[config.mk]
export PLATFORM = ihp-sg13g2
export DESIGN_NAME = countdown_alarm_timer_flat
export DESIGN_NICKNAME = d
export VERILOG_FILES = /design/src/rtl/timer_pkg.sv /design/src/rtl/countdown_alarm_timer_if.sv /design/src/rtl/bcd_digit_down.sv /design/src/rtl/countdown_alarm_timer.sv /design/src/flat_wrapper.sv
export SDC_FILE = /design/constraint.sdc
export NUM_CORES = 1
export LEC_CHECK = 0
export BUFFER_PORTS_ARGS = -buffer_cell sg13g2_buf_2
export CAP_MARGIN = 30
export CORE_MARGIN = 20
export CORE_UTILIZATION = 40
export CTS_CLUSTER_SIZE = 4
export DETAILED_ROUTE_END_ITERATION = 12
export SLEW_MARGIN = 20
export SYNTH_ARGS = -nofsm -noshare
export SYNTH_HDL_FRONTEND = slang
export SYNTH_HIERARCHICAL = 1
export SYNTH_SLANG_ARGS = --single-unit
[constraint.sdc]
create_clock -name clk -period 1.8 [get_ports clk]
set_input_delay 0.18 -clock clk [delete_from_list [all_inputs] [get_ports clk]]
set_output_delay 0.18 -clock clk [all_outputs]
set_load 0.005 [all_outputs]
[src/rtl/timer_pkg.sv]
// Shared types and constants for the countdown alarm timer.
//   state_e      : control FSM states (IDLE, RUN, PAUSED, ALARM)
//   *_MAX        : largest legal value of each BCD digit position
//   *_W          : bit widths of the tens / ones digits and the alarm counter
//   digits_valid : true when a set of load digits forms a legal MM:SS value
package timer_pkg;

    typedef enum logic [1:0] {
        IDLE   = 2'd0,
        RUN    = 2'd1,
        PAUSED = 2'd2,
        ALARM  = 2'd3
    } state_e;

    localparam int SEC_T_MAX = 5;
    localparam int MIN_T_MAX = 5;
    localparam int ONES_MAX  = 9;

    localparam int TENS_W = 3;
    localparam int ONES_W = 4;
    localparam int ACNT_W = 8;

    function automatic logic digits_valid(
        input logic [TENS_W-1:0] min_t,
        input logic [ONES_W-1:0] min_o,
        input logic [TENS_W-1:0] sec_t,
        input logic [ONES_W-1:0] sec_o
    );
        return (min_t <= TENS_W'(MIN_T_MAX)) &&
               (min_o <= ONES_W'(ONES_MAX))  &&
               (sec_t <= TENS_W'(SEC_T_MAX)) &&
               (sec_o <= ONES_W'(ONES_MAX));
    endfunction

endpackage

[src/rtl/countdown_alarm_timer_if.sv]
// Control and display bundle of the countdown alarm timer.
//   master : strobe/load source (prescaler, buttons), sees the display
//   slave  : the timer; consumes strobes and load digits, drives the
//            MM:SS digits and the running/alarm/done/load_err flags
interface countdown_alarm_timer_if;
    import timer_pkg::*;

    logic              tick;
    logic              load;
    logic [TENS_W-1:0] ld_min_t;
    logic [ONES_W-1:0] ld_min_o;
    logic [TENS_W-1:0] ld_sec_t;
    logic [ONES_W-1:0] ld_sec_o;
    logic              start;
    logic              pause;

    logic [TENS_W-1:0] min_t;
    logic [ONES_W-1:0] min_o;
    logic [TENS_W-1:0] sec_t;
    logic [ONES_W-1:0] sec_o;
    logic              running;
    logic              alarm;
    logic              done;
    logic              load_err;

    modport master (
        output tick, load, ld_min_t, ld_min_o, ld_sec_t, ld_sec_o, start, pause,
        input  min_t, min_o, sec_t, sec_o, running, alarm, done, load_err
    );

    modport slave (
        input  tick, load, ld_min_t, ld_min_o, ld_sec_t, ld_sec_o, start, pause,
        output min_t, min_o, sec_t, sec_o, running, alarm, done, load_err
    );

endinterface

[src/rtl/bcd_digit_down.sv]
// One loadable down-counting BCD digit with borrow chaining.
//   clk, rst   : clock, synchronous active-high reset (digit -> 0)
//   ld, ld_val : load the digit (has priority over decrement)
//   dec_en     : decrement permitted this cycle
//   borrow_in  : the lower digit wrapped (tie high on the least significant digit)
//   val        : current digit value
//   zero       : val == 0
//   borrow_out : this digit is decremented while at 0 and wraps to MAX
module bcd_digit_down #(
    parameter int MAX = 9,
    parameter int W   = 4
) (
    input  logic         clk,
    input  logic         rst,
    input  logic         ld,
    input  logic [W-1:0] ld_val,
    input  logic         dec_en,
    input  logic         borrow_in,
    output logic [W-1:0] val,
    output logic         zero,
    output logic         borrow_out
);

    logic [W-1:0] val_q;
    logic [W-1:0] val_d;
    logic         step;

    assign step = dec_en && borrow_in;

    // NOTE: every always_comb output gets a default first, so no path can leave it unassigned and infer a latch.
    always_comb begin
        val_d = val_q;
        if (ld) begin
            val_d = ld_val;
        end else if (step) begin
            val_d = (val_q == '0) ? W'(MAX) : val_q - W'(1);
        end
    end

    // NOTE: state flops use non-blocking assignments so every flop samples pre-edge values, independent of block order.
    always_ff @(posedge clk) begin
        if (rst) begin
            val_q <= '0;
        end else begin
            val_q <= val_d;
        end
    end

    assign val        = val_q;
    assign zero       = (val_q == '0);
    assign borrow_out = step && zero;

endmodule

[src/rtl/countdown_alarm_timer.sv]
// Loadable BCD MM:SS countdown timer with alarm.
//   clk, rst    : clock, synchronous active-high reset
//   bus (slave) : tick/load/start/pause strobes and ld_* digits in;
//                 min_t/min_o/sec_t/sec_o digits, running, alarm,
//                 done (1-cycle pulse on reaching 00:00) and load_err
//                 (1-cycle pulse on an out-of-range load) out.
// Event priority in a cycle: rst > load > pause > start > tick.
// The alarm stays up for ALARM_TICKS ticks unless pause or load ends it.
module countdown_alarm_timer
    import timer_pkg::*;
#(
    parameter int ALARM_TICKS = 10
) (
    input  logic                    clk,
    input  logic                    rst,
    countdown_alarm_timer_if.slave  bus
);

    logic              ld_digits;
    logic              dec_en;

    logic [TENS_W-1:0] min_t_val;
    logic [ONES_W-1:0] min_o_val;
    logic [TENS_W-1:0] sec_t_val;
    logic [ONES_W-1:0] sec_o_val;
    logic              mt_zero, mo_zero, st_zero, so_zero;
    logic              mo_borrow, st_borrow, so_borrow, mt_borrow;

    state_e            state_q, state_d;
    logic [ACNT_W-1:0] acnt_q, acnt_d;
    logic              done_q, done_d;
    logic              load_err_q, load_err_d;
    logic              running_q, running_d;
    logic              alarm_q, alarm_d;

    logic              ld_ok;
    logic              is_zero;
    logic              at_one;

    assign ld_ok   = digits_valid(bus.ld_min_t, bus.ld_min_o, bus.ld_sec_t, bus.ld_sec_o);
    assign is_zero = mt_zero && mo_zero && st_zero && so_zero;
    // 00:01 is the only value whose decrement lands on 00:00.
    assign at_one  = mt_zero && mo_zero && st_zero && (sec_o_val == ONES_W'(1));

    // Seconds-ones is the least significant digit, so it always sees a borrow.
    bcd_digit_down #(.MAX(ONES_MAX), .W(ONES_W)) u_sec_o (
        .clk        (clk),
        .rst        (rst),
        .ld         (ld_digits),
        .ld_val     (bus.ld_sec_o),
        .dec_en     (dec_en),
        .borrow_in  (1'b1),
        .val        (sec_o_val),
        .zero       (so_zero),
        .borrow_out (so_borrow)
    );

    bcd_digit_down #(.MAX(SEC_T_MAX), .W(TENS_W)) u_sec_t (
        .clk        (clk),
        .rst        (rst),
        .ld         (ld_digits),
        .ld_val     (bus.ld_sec_t),
        .dec_en     (dec_en),
        .borrow_in  (so_borrow),
        .val        (sec_t_val),
        .zero       (st_zero),
        .borrow_out (st_borrow)
    );

    bcd_digit_down #(.MAX(ONES_MAX), .W(ONES_W)) u_min_o (
        .clk        (clk),
        .rst        (rst),
        .ld         (ld_digits),
        .ld_val     (bus.ld_min_o),
        .dec_en     (dec_en),
        .borrow_in  (st_borrow),
        .val        (min_o_val),
        .zero       (mo_zero),
        .borrow_out (mo_borrow)
    );

    bcd_digit_down #(.MAX(MIN_T_MAX), .W(TENS_W)) u_min_t (
        .clk        (clk),
        .rst        (rst),
        .ld         (ld_digits),
        .ld_val     (bus.ld_min_t),
        .dec_en     (dec_en),
        .borrow_in  (mo_borrow),
        .val        (min_t_val),
        .zero       (mt_zero),
        .borrow_out (mt_borrow)
    );

    // The FSM stops at 00:00, so the top digit must never wrap below zero.
    a_no_underflow: assert property (@(posedge clk) disable iff (rst) !mt_borrow);

    always_comb begin
        state_d    = state_q;
        acnt_d     = acnt_q;
        ld_digits  = 1'b0;
        dec_en     = 1'b0;
        done_d     = 1'b0;
        load_err_d = 1'b0;

        unique case (state_q)
            IDLE, PAUSED: begin
                if (bus.load) begin
                    if (ld_ok) begin
                        ld_digits = 1'b1;
                        state_d   = IDLE;
                    end else begin
                        load_err_d = 1'b1;
                    end
                end else if (bus.start && !is_zero) begin
                    state_d = RUN;
                end
            end

            // load is ignored while counting; a tick alongside pause is dropped.
            RUN: begin
                if (bus.pause) begin
                    state_d = PAUSED;
                end else if (bus.tick) begin
                    dec_en = 1'b1;
                    if (at_one) begin
                        state_d = ALARM;
                        done_d  = 1'b1;
                        acnt_d  = '0;
                    end
                end
            end

            ALARM: begin
                if (bus.load) begin
                    if (ld_ok) begin
                        ld_digits = 1'b1;
                        state_d   = IDLE;
                    end else begin
                        load_err_d = 1'b1;
                    end
                end else if (bus.pause) begin
                    state_d = IDLE;
                end else if (bus.tick) begin
                    acnt_d = acnt_q + ACNT_W'(1);
                    if (acnt_d == ACNT_W'(ALARM_TICKS)) begin
                        state_d = IDLE;
                    end
                end
            end

            default: state_d = IDLE;
        endcase

        // Flags are decoded from the next state so they are registered
        // alongside the state rather than decoded after the flop.
        running_d = (state_d == RUN);
        alarm_d   = (state_d == ALARM);
    end

    always_ff @(posedge clk) begin
        if (rst) begin
            state_q    <= IDLE;
            acnt_q     <= '0;
            done_q     <= 1'b0;
            load_err_q <= 1'b0;
            running_q  <= 1'b0;
            alarm_q    <= 1'b0;
        end else begin
            state_q    <= state_d;
            acnt_q     <= acnt_d;
            done_q     <= done_d;
            load_err_q <= load_err_d;
            running_q  <= running_d;
            alarm_q    <= alarm_d;
        end
    end

    assign bus.min_t    = min_t_val;
    assign bus.min_o    = min_o_val;
    assign bus.sec_t    = sec_t_val;
    assign bus.sec_o    = sec_o_val;
    assign bus.running  = running_q;
    assign bus.alarm    = alarm_q;
    assign bus.done     = done_q;
    assign bus.load_err = load_err_q;

endmodule

[src/flat_wrapper.sv]
// flat-port wrapper written by rule: the top's interface ports become plain ports
module countdown_alarm_timer_flat import timer_pkg::*;
#(
    parameter int ALARM_TICKS = 10
)
  (clk, rst, bus_tick, bus_load, bus_ld_min_t, bus_ld_min_o, bus_ld_sec_t, bus_ld_sec_o, bus_start, bus_pause, bus_min_t, bus_min_o, bus_sec_t, bus_sec_o, bus_running, bus_alarm, bus_done, bus_load_err);
  countdown_alarm_timer_if bus_i ();
  input  logic clk;
  input  logic rst;
  input wire logic [$bits(bus_i.tick)-1:0] bus_tick;
  input wire logic [$bits(bus_i.load)-1:0] bus_load;
  input wire logic [$bits(bus_i.ld_min_t)-1:0] bus_ld_min_t;
  input wire logic [$bits(bus_i.ld_min_o)-1:0] bus_ld_min_o;
  input wire logic [$bits(bus_i.ld_sec_t)-1:0] bus_ld_sec_t;
  input wire logic [$bits(bus_i.ld_sec_o)-1:0] bus_ld_sec_o;
  input wire logic [$bits(bus_i.start)-1:0] bus_start;
  input wire logic [$bits(bus_i.pause)-1:0] bus_pause;
  output wire logic [$bits(bus_i.min_t)-1:0] bus_min_t;
  output wire logic [$bits(bus_i.min_o)-1:0] bus_min_o;
  output wire logic [$bits(bus_i.sec_t)-1:0] bus_sec_t;
  output wire logic [$bits(bus_i.sec_o)-1:0] bus_sec_o;
  output wire logic [$bits(bus_i.running)-1:0] bus_running;
  output wire logic [$bits(bus_i.alarm)-1:0] bus_alarm;
  output wire logic [$bits(bus_i.done)-1:0] bus_done;
  output wire logic [$bits(bus_i.load_err)-1:0] bus_load_err;
  assign bus_i.tick = bus_tick;
  assign bus_i.load = bus_load;
  assign bus_i.ld_min_t = bus_ld_min_t;
  assign bus_i.ld_min_o = bus_ld_min_o;
  assign bus_i.ld_sec_t = bus_ld_sec_t;
  assign bus_i.ld_sec_o = bus_ld_sec_o;
  assign bus_i.start = bus_start;
  assign bus_i.pause = bus_pause;
  assign bus_min_t = bus_i.min_t;
  assign bus_min_o = bus_i.min_o;
  assign bus_sec_t = bus_i.sec_t;
  assign bus_sec_o = bus_i.sec_o;
  assign bus_running = bus_i.running;
  assign bus_alarm = bus_i.alarm;
  assign bus_done = bus_i.done;
  assign bus_load_err = bus_i.load_err;
  countdown_alarm_timer #(.ALARM_TICKS(ALARM_TICKS)) u_core (.clk(clk), .rst(rst), .bus(bus_i));
endmodule
Word-level counts from Yosys, hierarchy flattened --
Index checks and enable logic that the tools add are counted.
Storage, ports and cells: word-level logic and storage cells 104, output and inout bits 18, bits in registers 28
Operators by class: eq/ne operators 13, $add $sub $neg 5, reduce and logical (&&, ||, !) cells 30, bitwise gates (word level) 4, mux-type cells 38, $lt $le $gt $ge 4
Operator list (number):
- $mux 8 | 6
- $mux 4 | 6
- $mux 2 | 10
- $mux 3 | 6
- $pmux 8 s2 | 1
- $logic_and 1x1->1 | 14
- $ne 2x2->1 const B | 5
- $reduce_bool 2->1 | 5
- $add 8x1->8 const B | 1
- $eq 8x4->1 const B | 1
- $le 4x4->1 const B | 2
- $logic_not 4->1 | 2
- $mux 1 | 8
- $sub 4x1->4 const B | 2
- $reduce_and 7->1 | 1
- $eq 2x2->1 const B | 3
- $le 3x3->1 const B | 2
- $logic_not 3->1 | 2
- $pmux 2 s3 | 1
- $reduce_or 3->1 | 2
- $sub 3x1->3 const B | 2
- $eq 2x1->1 const B | 2
- $eq 4x1->1 const B | 1
- $not 1->1 | 4
- other kinds (5) | 5

Logic depth before layout (Yosys ltp) --
Gate-level depths: netlist of run 1.
depth after elaboration 11, gate-level depth with buffers 11, depth with buffers taken out 11

Modules after synthesis --
The synthesis of run 1 kept the hierarchy.
Modules (own cells, without submodules):
- countdown_alarm_timer | cells each 107, seq. area each 685.8 um^2, instances 1, area an instance 1542.2 um^2
- bcd_digit_down (u_core.u_min_o ...) | cells each 28, seq. area each 196.0 um^2, instances 2, area an instance 455.4 um^2
- bcd_digit_down (u_core.u_min_t ...) | cells each 23, seq. area each 147.0 um^2, instances 2, area an instance 335.6 um^2

Worst setup path after synthesis of run 1 --
Ideal clock, no wire load.
kind reg2reg, from register u_core.state_q[0], to register u_core.u_min_t.val_q[2] (netlist: u_core/u_min_t/val[2]), cell stages (with the launch flop) 12, slack 0.034 ns, arrival time 1.648 ns, required time 1.682 ns, period minus slack after synthesis 1.766 ns, cells stage by stage dfrbpq_1 > nand3b_1 > nor2_1 > and2_1 > and2_1 > nand2_2 > nor3_1 > and2_1 > and2_1 > nand2_2 > or4_1 > and4_1
On the way: longest elaborated chain between the ends 9, elaborated cells on any way between the ends 15
RTL lines:
- from (decl) | line countdown_alarm_timer.sv:29 | state_e state_q, state_d;
- from (signal assigned) | line countdown_alarm_timer.sv:169 | state_q <= state_d;
- $eq 2x1->1 | line countdown_alarm_timer.sv:105 | unique case (state_q)
- $mux 1 | line countdown_alarm_timer.sv:105
- via u_core.dec_en | line countdown_alarm_timer.sv:20 | logic dec_en;
- $logic_and 1x1->1 | line bcd_digit_down.sv:51 | assign borrow_out = step && zero;
- via u_core.so_borrow | line countdown_alarm_timer.sv:27 | logic mo_borrow, st_borrow, so_borrow, mt_borrow;
- $logic_and 1x1->1 | line bcd_digit_down.sv:28 | assign step = dec_en && borrow_in;
- $logic_and 1x1->1 | line bcd_digit_down.sv:51
- via u_core.st_borrow | line countdown_alarm_timer.sv:27
- $logic_and 1x1->1 | line bcd_digit_down.sv:28
- $logic_and 1x1->1 | line bcd_digit_down.sv:51
- via u_core.mo_borrow | line countdown_alarm_timer.sv:27
- $logic_and 1x1->1 | line bcd_digit_down.sv:28
- $reduce_bool 2->1 (no source line)
- to (signal assigned) | line bcd_digit_down.sv:45 | val_q <= val_d;
- to (decl) | line bcd_digit_down.sv:24 | logic [W-1:0] val_q;
The timed path passes the listed nets, and every way through them passes these cells. A chain may end at the register's enable or synchronous reset.

Final worst setup path of run 1 --
Ends and elaborated chain as after synthesis.

==> impl_results.md, run 1 <==
* Max Freq at 0.608 GHz
* Inserted Clock Buffers at 5
* Vias at 1646
* Status: finished, final reports clean
* Metal4 GRT Util at 0%
* Routability cong. at 0.504
* CP required at 1880 ps
* Maxcap violations at 0
* Metal2 Usage GRT at 13.4%
* Chip Height at 128 um
* Post_cts resized at 0
* Vias per cell at 5.74
* Layout area overhead at 22.1%
* Hold-fix buffers, CTS at 0
* Gr busiest metal: Metal2
* Max-fanout violation count at 0
* RSZ-0062 raised after global routing: false
* CTS tree: built
* Cell row count at 22
* Final layout net count at 309
* Drt pass-1 iters at 4
* Largest net degree at the start of global routing at 9
* Worst slew margin at 85.9%
* Worst Setup Path Type: register to register
* Design Area, Final at 3800 um2
* RR Startpoint: u_core/state_q[0]
* Mapped Area at 3120 um2
* Post-CTS Setup Bufs at 0
* Pre-CTS setup slack at 113 ps
* Die width at 128 um
* Yosys warning count at 8
* Cell area power density at 332 nW/um2
* Final Skew at 6.88 ps
* # IOs at 38
* CTS Buffer Depth at 2
* Latest clock arrival within the worst-skew pair at 200 ps
* Pins over their slew limit at 0
* Final WS setup at 154 ps
* Worst R2R End: u_core/u_min_t/val[2]
* TritonCTS Sinks at 28
* R2R depth at 11
* Port buffer count at 37
* First-pass GRT wire length at 9580 um
* Final ANT Viol Nets at 0
* Hold Vio Cnt, Final at 0
* Max H-tree Level at 2
* Hold WC Path Type: primary input to register
* Clk pin slew, worst setup/hold paths at 50 ps
* Tapcells at 0
* Final Critical Period at 1650 ps
* Total wire length at 6090 um
* Core ar. at 7300 um2
* Drt first-iter violations at 86
* Mapped Cells at 208
* Worst Path Arrival at 1730 ps
* Routing usage on Metal3 at 8.18%
* Total global routing overflow at 0
* Placed Area at 3730 um2
* Leakage power at 0.229 uW
* Clock root cell: buf_4
* Crit Path Max Fanout at 4
* Hold depth at 3
* Die area at 16400 um2
* Drt drc at 0
* Number of global-route vias before repair at 1579
* Peak VDD IR at 2.94 mV
* Tot GR Track Use at 5.23%
* Final setup vio count at 0
* N_diodes at 0
* CP endpoint: u_core/u_min_t/val[2]
* Avg WL per Cell at 21.2 um
* Critical path endpoint category: register
* Detailed Place HPWL at 5050 um
* CP Launch Type: register
* Initial Utilization at 42.6%
* Tightest Pin Transition at 352 ps
* Share of cells above drive strength 1 at 20.2%
* Mean post-synth cell area at 15.0 um2
* Worst Setup SP: u_core/state_q[0]
* Reg2Reg Setup Slack at 150 ps
* Final period util at 91.4%
* Final Power at 1260 uW
* Initial antenna violation count at 0
* Total negative slack at 0 ps
-- per-stage QoR --
stage	cells	utilization, %	hold WS [ps]
after floorplan	233	-	233
after global placement	282	51.1	303
after detailed placement	282	51.1	305
after CTS	287	52.1	156
after global routing	287	52.1	155
final	287	52.1	165
-- critical path, cell delays in order (launching register included) --
cell and delay, ps:
dfrbpq_1 210, nand3b_1 120, nor2_1 110, and2_1 130, and2_1 120, nand2_2 90
nor3_1 140, and2_1 140, and2_1 120, nand2_2 80, o21ai_1 110, and4_1 170
-- layout make-up --
cell class,instances,area (um2)
timing repair buffer,51,455
inverter,17,92.5
clock buffer,5,72.6
fill,445,3500
multi-input combinational,156,1590
sequential,28,1370
tie,30,218
-- metal layers --
metal / up-vias / wire length [um]
Metal5: - / 0
Metal4: 0 / 108
Metal3: 34 / 2690
Metal2: 734 / 3290
Metal1: 878 / -
-- registers in the layout, summed over array words and instances (netlist names), 2 cells and up --
signal,count
u_core/acnt_q,8
u_core/u_min_o/val,4
u_core/u_sec_o/val,4
u_core/u_min_t/val,3
u_core/u_sec_t/val,3
u_core/state_q,2
-- power breakdown --
part	internal, uW	switching [uW]
clock network	103	130
logic	70.1	77.1
registers	869	15.4
-- cell usage in the layout, fill, tap and decap left out, drive strengths merged --
cell type and instances:
buf 56, tiehi 30, dfrbpq 28, nor2 19
a21oi 19, inv 17, o21ai 16, nor3 14
nor2b 13, nand2 10, and2 7, nand2b 7
nand4 6, nor4 6, or2 5, a22oi 4
nand3 4, xor2 4, a221oi 4, nand3b 3
a21o 3, or4 3, and4 3, xnor2 2
or3 2, and3 1, mux2 1
-- worst min path at each step --
stage | from | end | slack [ps]
floorplan | rst | u_core/u_min_t/val[1] | 230
global placement | u_core/acnt_q[1] | u_core/acnt_q[1] | 300
detailed placement | u_core/acnt_q[1] | u_core/acnt_q[1] | 300
CTS | bus_ld_min_o[3] | u_core/u_min_o/val[3] | 160
global route | bus_ld_sec_o[2] | u_core/u_sec_o/val[2] | 160
finish | bus_ld_min_o[3] | u_core/u_min_o/val[3] | 170
Power figures use the tool's default switching activity.
==> inputs of run 2 (changes only) <==
--- a/config.mk
+++ b/config.mk
@@ -8,9 +8,10 @@
 export BUFFER_PORTS_ARGS = -buffer_cell sg13g2_buf_2
 export CAP_MARGIN = 30
 export CORE_MARGIN = 20
-export CORE_UTILIZATION = 40
+export CORE_UTILIZATION = 46
 export CTS_CLUSTER_SIZE = 4
 export DETAILED_ROUTE_END_ITERATION = 12
+export PLACE_DENSITY = 0.72
 export SLEW_MARGIN = 20
 export SYNTH_ARGS = -nofsm -noshare
 export SYNTH_HDL_FRONTEND = slang
==> impl_results.md, run 2 (synthesis results as in run 1) <==
* CTS Buffer Depth at 2
* First-pass GRT wire length at 9140 um
* Commonest non-fill, non-tap cell in the layout: buf_2
* Core ar. at 6520 um2
* Hold Vio Cnt, Final at 0
* Tapcells at 0
* Crit Path Max Fanout at 4
* Clock root cell: buf_4
* Drt drc at 0
* Leakage power at 0.186 uW
* Cell area power density at 332 nW/um2
* R2R depth at 11
* Pins over their slew limit at 0
* Vias at 1595
* Biggest register: u_core/acnt_q
* Status: finished, final reports clean
* Post-Layout Cell Count at 285
* Max H-tree Level at 2
* Final ANT Viol Nets at 0
* Max Freq at 0.623 GHz
* Worst slew margin at 91.9%
* Worst Setup Path Type: register to register
* CTS tree: built
* Max-fanout violation count at 0
* Initial Utilization at 47.8%
* Avg WL per Cell at 20.0 um
* Critical path endpoint category: register
* Port buffer count at 37
* Cell row count at 21
* CP max stage delay at 220 ps
* Placed Area at 3700 um2
* CP Launch Type: register
* Post_cts resized at 0
* Initial antenna violation count at 0
* Final Skew at 3.31 ps
* Fillers at 367
* # IOs at 38
* Post-CTS Setup Bufs at 0
* Vias per cell at 5.60
* Final setup vio count at 0
* Share of cells above drive strength 1 at 19.6%
* Metal2 Usage GRT at 13.9%
* Chip Height at 122 um
* Total global routing overflow at 0
* Multi-input gate area at 1590 um2
* Worst path cell trace: nand3b_1, nor2_1, and2_1, and2_1, nand2_2, nor3_1, and2_1, and2_1, nand2_2, or4_1, and4_1
* Peak VDD IR at 4.48 mV
* Tot GR Track Use at 5.53%
* CP required at 1880 ps
* RR Startpoint: u_core/state_q[0]
* Max reg flops at 8
* Stages on the worst setup path at 11
* Total negative slack at 0 ps
* Placed cells at 280
* Final period util at 89.1%
* Detailed Place HPWL at 4700 um
* Tightest Pin Transition at 204 ps
* Register Area at 1370 um2
* Family with the most delay on the worst path: simple AND/OR/NAND/NOR gates
* TritonCTS Sinks at 28
* Gr busiest metal: Metal2
* Hold-fix buffers, CTS at 0
* Hold WC Path Type: primary input to register
* Number of global-route vias before repair at 1621
* N_diodes at 0
* Worst Setup SP: u_core/state_q[0]
* Final Util at 57.9%
* Final layout net count at 307
* Largest net degree at the start of global routing at 9
* Design Area, Final at 3770 um2
* Die area at 15000 um2
* Drt pass-1 iters at 4
* Clk pin slew, worst setup/hold paths at 50 ps
* Die width at 122 um
* Drt first-iter violations at 82
* Total wire length at 5710 um
* Hold depth at 2
* Inserted Clock Buffers at 5
* RSZ-0062 raised after global routing: false
* Critical Path Most Common Cell: and2_1
* Metal4 GRT Util at 0%
* Final Critical Period at 1600 ps
* Worst Path Buf+Inv at 0
* Worst Path Arrival at 1690 ps
* Hold Crit Start: rst
* Maxcap violations at 0
* Commonest non-fill, non-tap cells in the layout: 37 x buf_2, 30 x tiehi, 28 x dfrbpq_1
* Routability cong. at 0.510
* Layout area overhead at 21.0%
* Routing usage on Metal3 at 8.81%
* Latest clock arrival within the worst-skew pair at 190 ps
* CP max-delay cell: dfrbpq_1
==> run 2: changes by cell type in the layout (fill, tap and decap cells not counted) <==
cell / change
buf_8: -1
buf_2: -1
==> run 2: cell type report <==
type                       instances  share of cell area [%]
clock buffer                       5                    1.92
sequential                        28                    36.4
tie                               30                    5.77
multi-input combinational        156                    42.3
inverter                          17                    2.45
timing repair buffer              49                    11.2
==> run 2: worst paths after layout <==
kind | endpoint | slack [ps]
min reg2reg | u_core/acnt_q[1] | 320
min | u_core/acnt_q[7] | 170
max | u_core/u_min_t/val[2] | 200
max reg2reg | u_core/u_min_t/val[2] | 200
==> run 2: power by group <==
part,total (uW),switching (uW),internal [uW]
logic,142,74.2,67.9
registers,888,17.9,870
clock network,224,121,103
total,1250,213,1040
==> run 2: stage by stage <==
step	hold WS [ps]	setup slack, ps	total power (uW)
global placement	306	213	1040
CTS	161	205	1270
global route	161	59.5	1310
floorplan	233	43.6	981
detailed placement	309	173	1040
finish	166	196	1250
==> run 2: layer usage <==
metal | vias up | wire length, um
Metal1 | 876 | -
Metal2 | 695 | 3060
Metal3 | 22 | 2580
Metal4 | 2 | 65
Metal5 | - | 2
==> inputs of run 3 (changes only) <==
--- a/config.mk
+++ b/config.mk
@@ -5,13 +5,14 @@
 export SDC_FILE = /design/constraint.sdc
 export NUM_CORES = 1
 export LEC_CHECK = 0
+export ABC_AREA = 1
 export BUFFER_PORTS_ARGS = -buffer_cell sg13g2_buf_2
 export CAP_MARGIN = 30
 export CORE_MARGIN = 20
 export CORE_UTILIZATION = 46
 export CTS_CLUSTER_SIZE = 4
 export DETAILED_ROUTE_END_ITERATION = 12
-export PLACE_DENSITY = 0.72
+export PLACE_DENSITY = 0.71
 export SLEW_MARGIN = 20
 export SYNTH_ARGS = -nofsm -noshare
 export SYNTH_HDL_FRONTEND = slang
==> impl_results.md, run 3 <==
* Hold Path End: u_core/u_sec_o/val[3]
* Hold depth at 2
* Initial antenna violation count at 0
* Biggest register: u_core/acnt_q
* R2R depth at 14
* Hold Crit Start: rst
* Die width at 124 um
* Vias per cell at 5.44
* Port buffer count at 37
* Final setup vio count at 0
* Tightest Pin Transition at 189 ps
* Initial Utilization at 49.0%
* Clk pin slew, worst setup/hold paths at 50 ps
* Cell area power density at 315 nW/um2
* CP max stage delay at 210 ps
* Tot GR Track Use at 5.93%
* Latest clock arrival within the worst-skew pair at 200 ps
* Crit Path Max Fanout at 4
* Hold WC Path Type: primary input to register
* CTS Buffer Depth at 2
* Avg WL per Cell at 19.8 um
* Worst slew margin at 92.5%
* Hold-fix buffers, CTS at 0
* Placed cells at 320
* Yosys warning count at 8
* Core ar. at 6670 um2
* Worst R2R End: u_core/u_min_t/val[2]
* Commonest non-fill, non-tap cells in the layout: 39 x nand2_1, 37 x buf_2, 33 x a21oi_1
* Final period util at 94.4%
* Share of cells above drive strength 1 at 21.2%
* Post-Layout Cell Count at 326
* Hold Vio Cnt, Final at 0
* WHS at 155 ps
* Mapped Cells at 250
* TritonCTS Sinks at 28
* Mapped Area at 3270 um2
* Final WS setup at 102 ps
* RR Startpoint: u_core/state_q[0]
* Drt pass-1 iters at 4
* Max reg flops at 8
* Critical Path Most Common Cell: inv_1
* Mean post-synth cell area at 13.1 um2
* Drt first-iter violations at 64
* Clock root cell: buf_4
* Worst Setup Path Type: register to register
* Worst Path Arrival at 1770 ps
* CP Launch Type: register
* Detailed Place HPWL at 5250 um
* Final ANT Viol Nets at 0
* Inserted Clock Buffers at 5
* Tapcells at 0
* Max-fanout violation count at 0
* Total wire length at 6460 um
* CTS tree: built
* Worst Path Buf+Inv at 3
* Cell row count at 21
* Number of global-route vias before repair at 1829
* Pins over their slew limit at 0
* Layout area overhead at 20.8%
* Chip Height at 124 um
* Max H-tree Level at 2
* Reg2Reg Setup Slack at 100 ps
* Peak VDD IR at 4.59 mV
* Status: finished, final reports clean
* First-pass GRT wire length at 10600 um
* N_diodes at 0
* Final Skew at 6.18 ps
* Maxcap violations at 0
* Largest net degree at the start of global routing at 9
* Drt drc at 0
* Worst path cell trace: inv_1, nor2_1, nand2_1, nor2_2, inv_1, nor4_2, nand2_2, nor2b_2, inv_1, nor4_1, nand2_2, nor2_2, nand3_1, a21oi_1
* # IOs at 38
* Max Freq at 0.589 GHz
* Leakage power at 0.181 uW
* Pre-CTS setup slack at 24.8 ps
* CP required at 1870 ps
* Final layout net count at 348
* Total global routing overflow at 0
* Final Critical Period at 1700 ps
* Family with the most delay on the worst path: simple AND/OR/NAND/NOR gates
* Final Util at 59.2%
* Critical path endpoint category: register
* Routability cong. at 0.502
* Total negative slack at 0 ps
* Vias at 1772
* CP max-delay cell: dfrbpq_1
* Die area at 15400 um2
* Commonest non-fill, non-tap cell in the layout: nand2_1
[run 3: cell types whose count changed in the layout (fill, tap and decap cells not counted), sizes merged, moves of 4 or more]
cell | before | now
xor2 | 4 | 0
nand3 | 4 | 17
nand2 | 10 | 47
nor3 | 14 | 10
inv | 17 | 33
and2 | 7 | 1
a21oi | 19 | 35
or2 | 5 | 0
nor2 | 19 | 23
[run 3: metrics by stage]
stage	power (uW)	cell area, um2
final	1240	3950
after global routing	1290	3950
after CTS	1250	3920
after detailed placement	1020	3850
after global placement	1020	3850
after floorplan	967	3460
[run 3: power breakdown]
group | internal (uW) | switching [uW]
sequential | 862 | 13.9
combinational | 55.1 | 81.4
clock | 103 | 127
[run 3: worst max-delay path by stage]
stage,startpoint,to,slack [ps],cells past startpoint
floorplan,u_core/state_q[0],u_core/u_min_t/val[2],40,14
global route,u_core/state_q[0],u_core/u_min_t/val[2],-5,14
CTS,u_core/state_q[0],u_core/u_min_t/val[2],0.007,14
finish,u_core/state_q[0],u_core/u_min_t/val[2],100,14
detailed placement,u_core/state_q[0],u_core/u_min_t/val[2],20,14
global placement,u_core/state_q[0],u_core/u_min_t/val[2],160,14
[run 3: timing repair]
action,in CTS,in global routing
setup buffers,0,1
gates resized for setup,0,2
setup endpoints to repair,0,3
[run 3: cell type report]
type                    count  area [um2]
flip-flops and latches     28        1370
inverters                  33         185
multi-input cells         183        1690
clock buffers               5        72.6
fillers                   396        2720
tie cells                  30         218
repair buffers             47         408
[run 3: routing by layer]
metal   track usage (%)  vias up  wire (um)  part of all wire [%]
Metal1                -      974          -                     -
Metal2             14.1      775       3290                    51
Metal3             10.1       23       3040                    47
Metal4                0        0        131                   2.0
Metal5                0        -          0                     0
[run 3: worst reg2reg max path: stages (launching register included)]
cell      delay (ps)
dfrbpq_1         210
inv_1             60
nor2_1            80
nand2_1           90
nor2_2            70
inv_1             80
nor4_2           180
nand2_2           90
nor2b_2           70
inv_1             60
nor4_1           190
nand2_2          130
nor2_2            80
nand3_1          110
a21oi_1           80
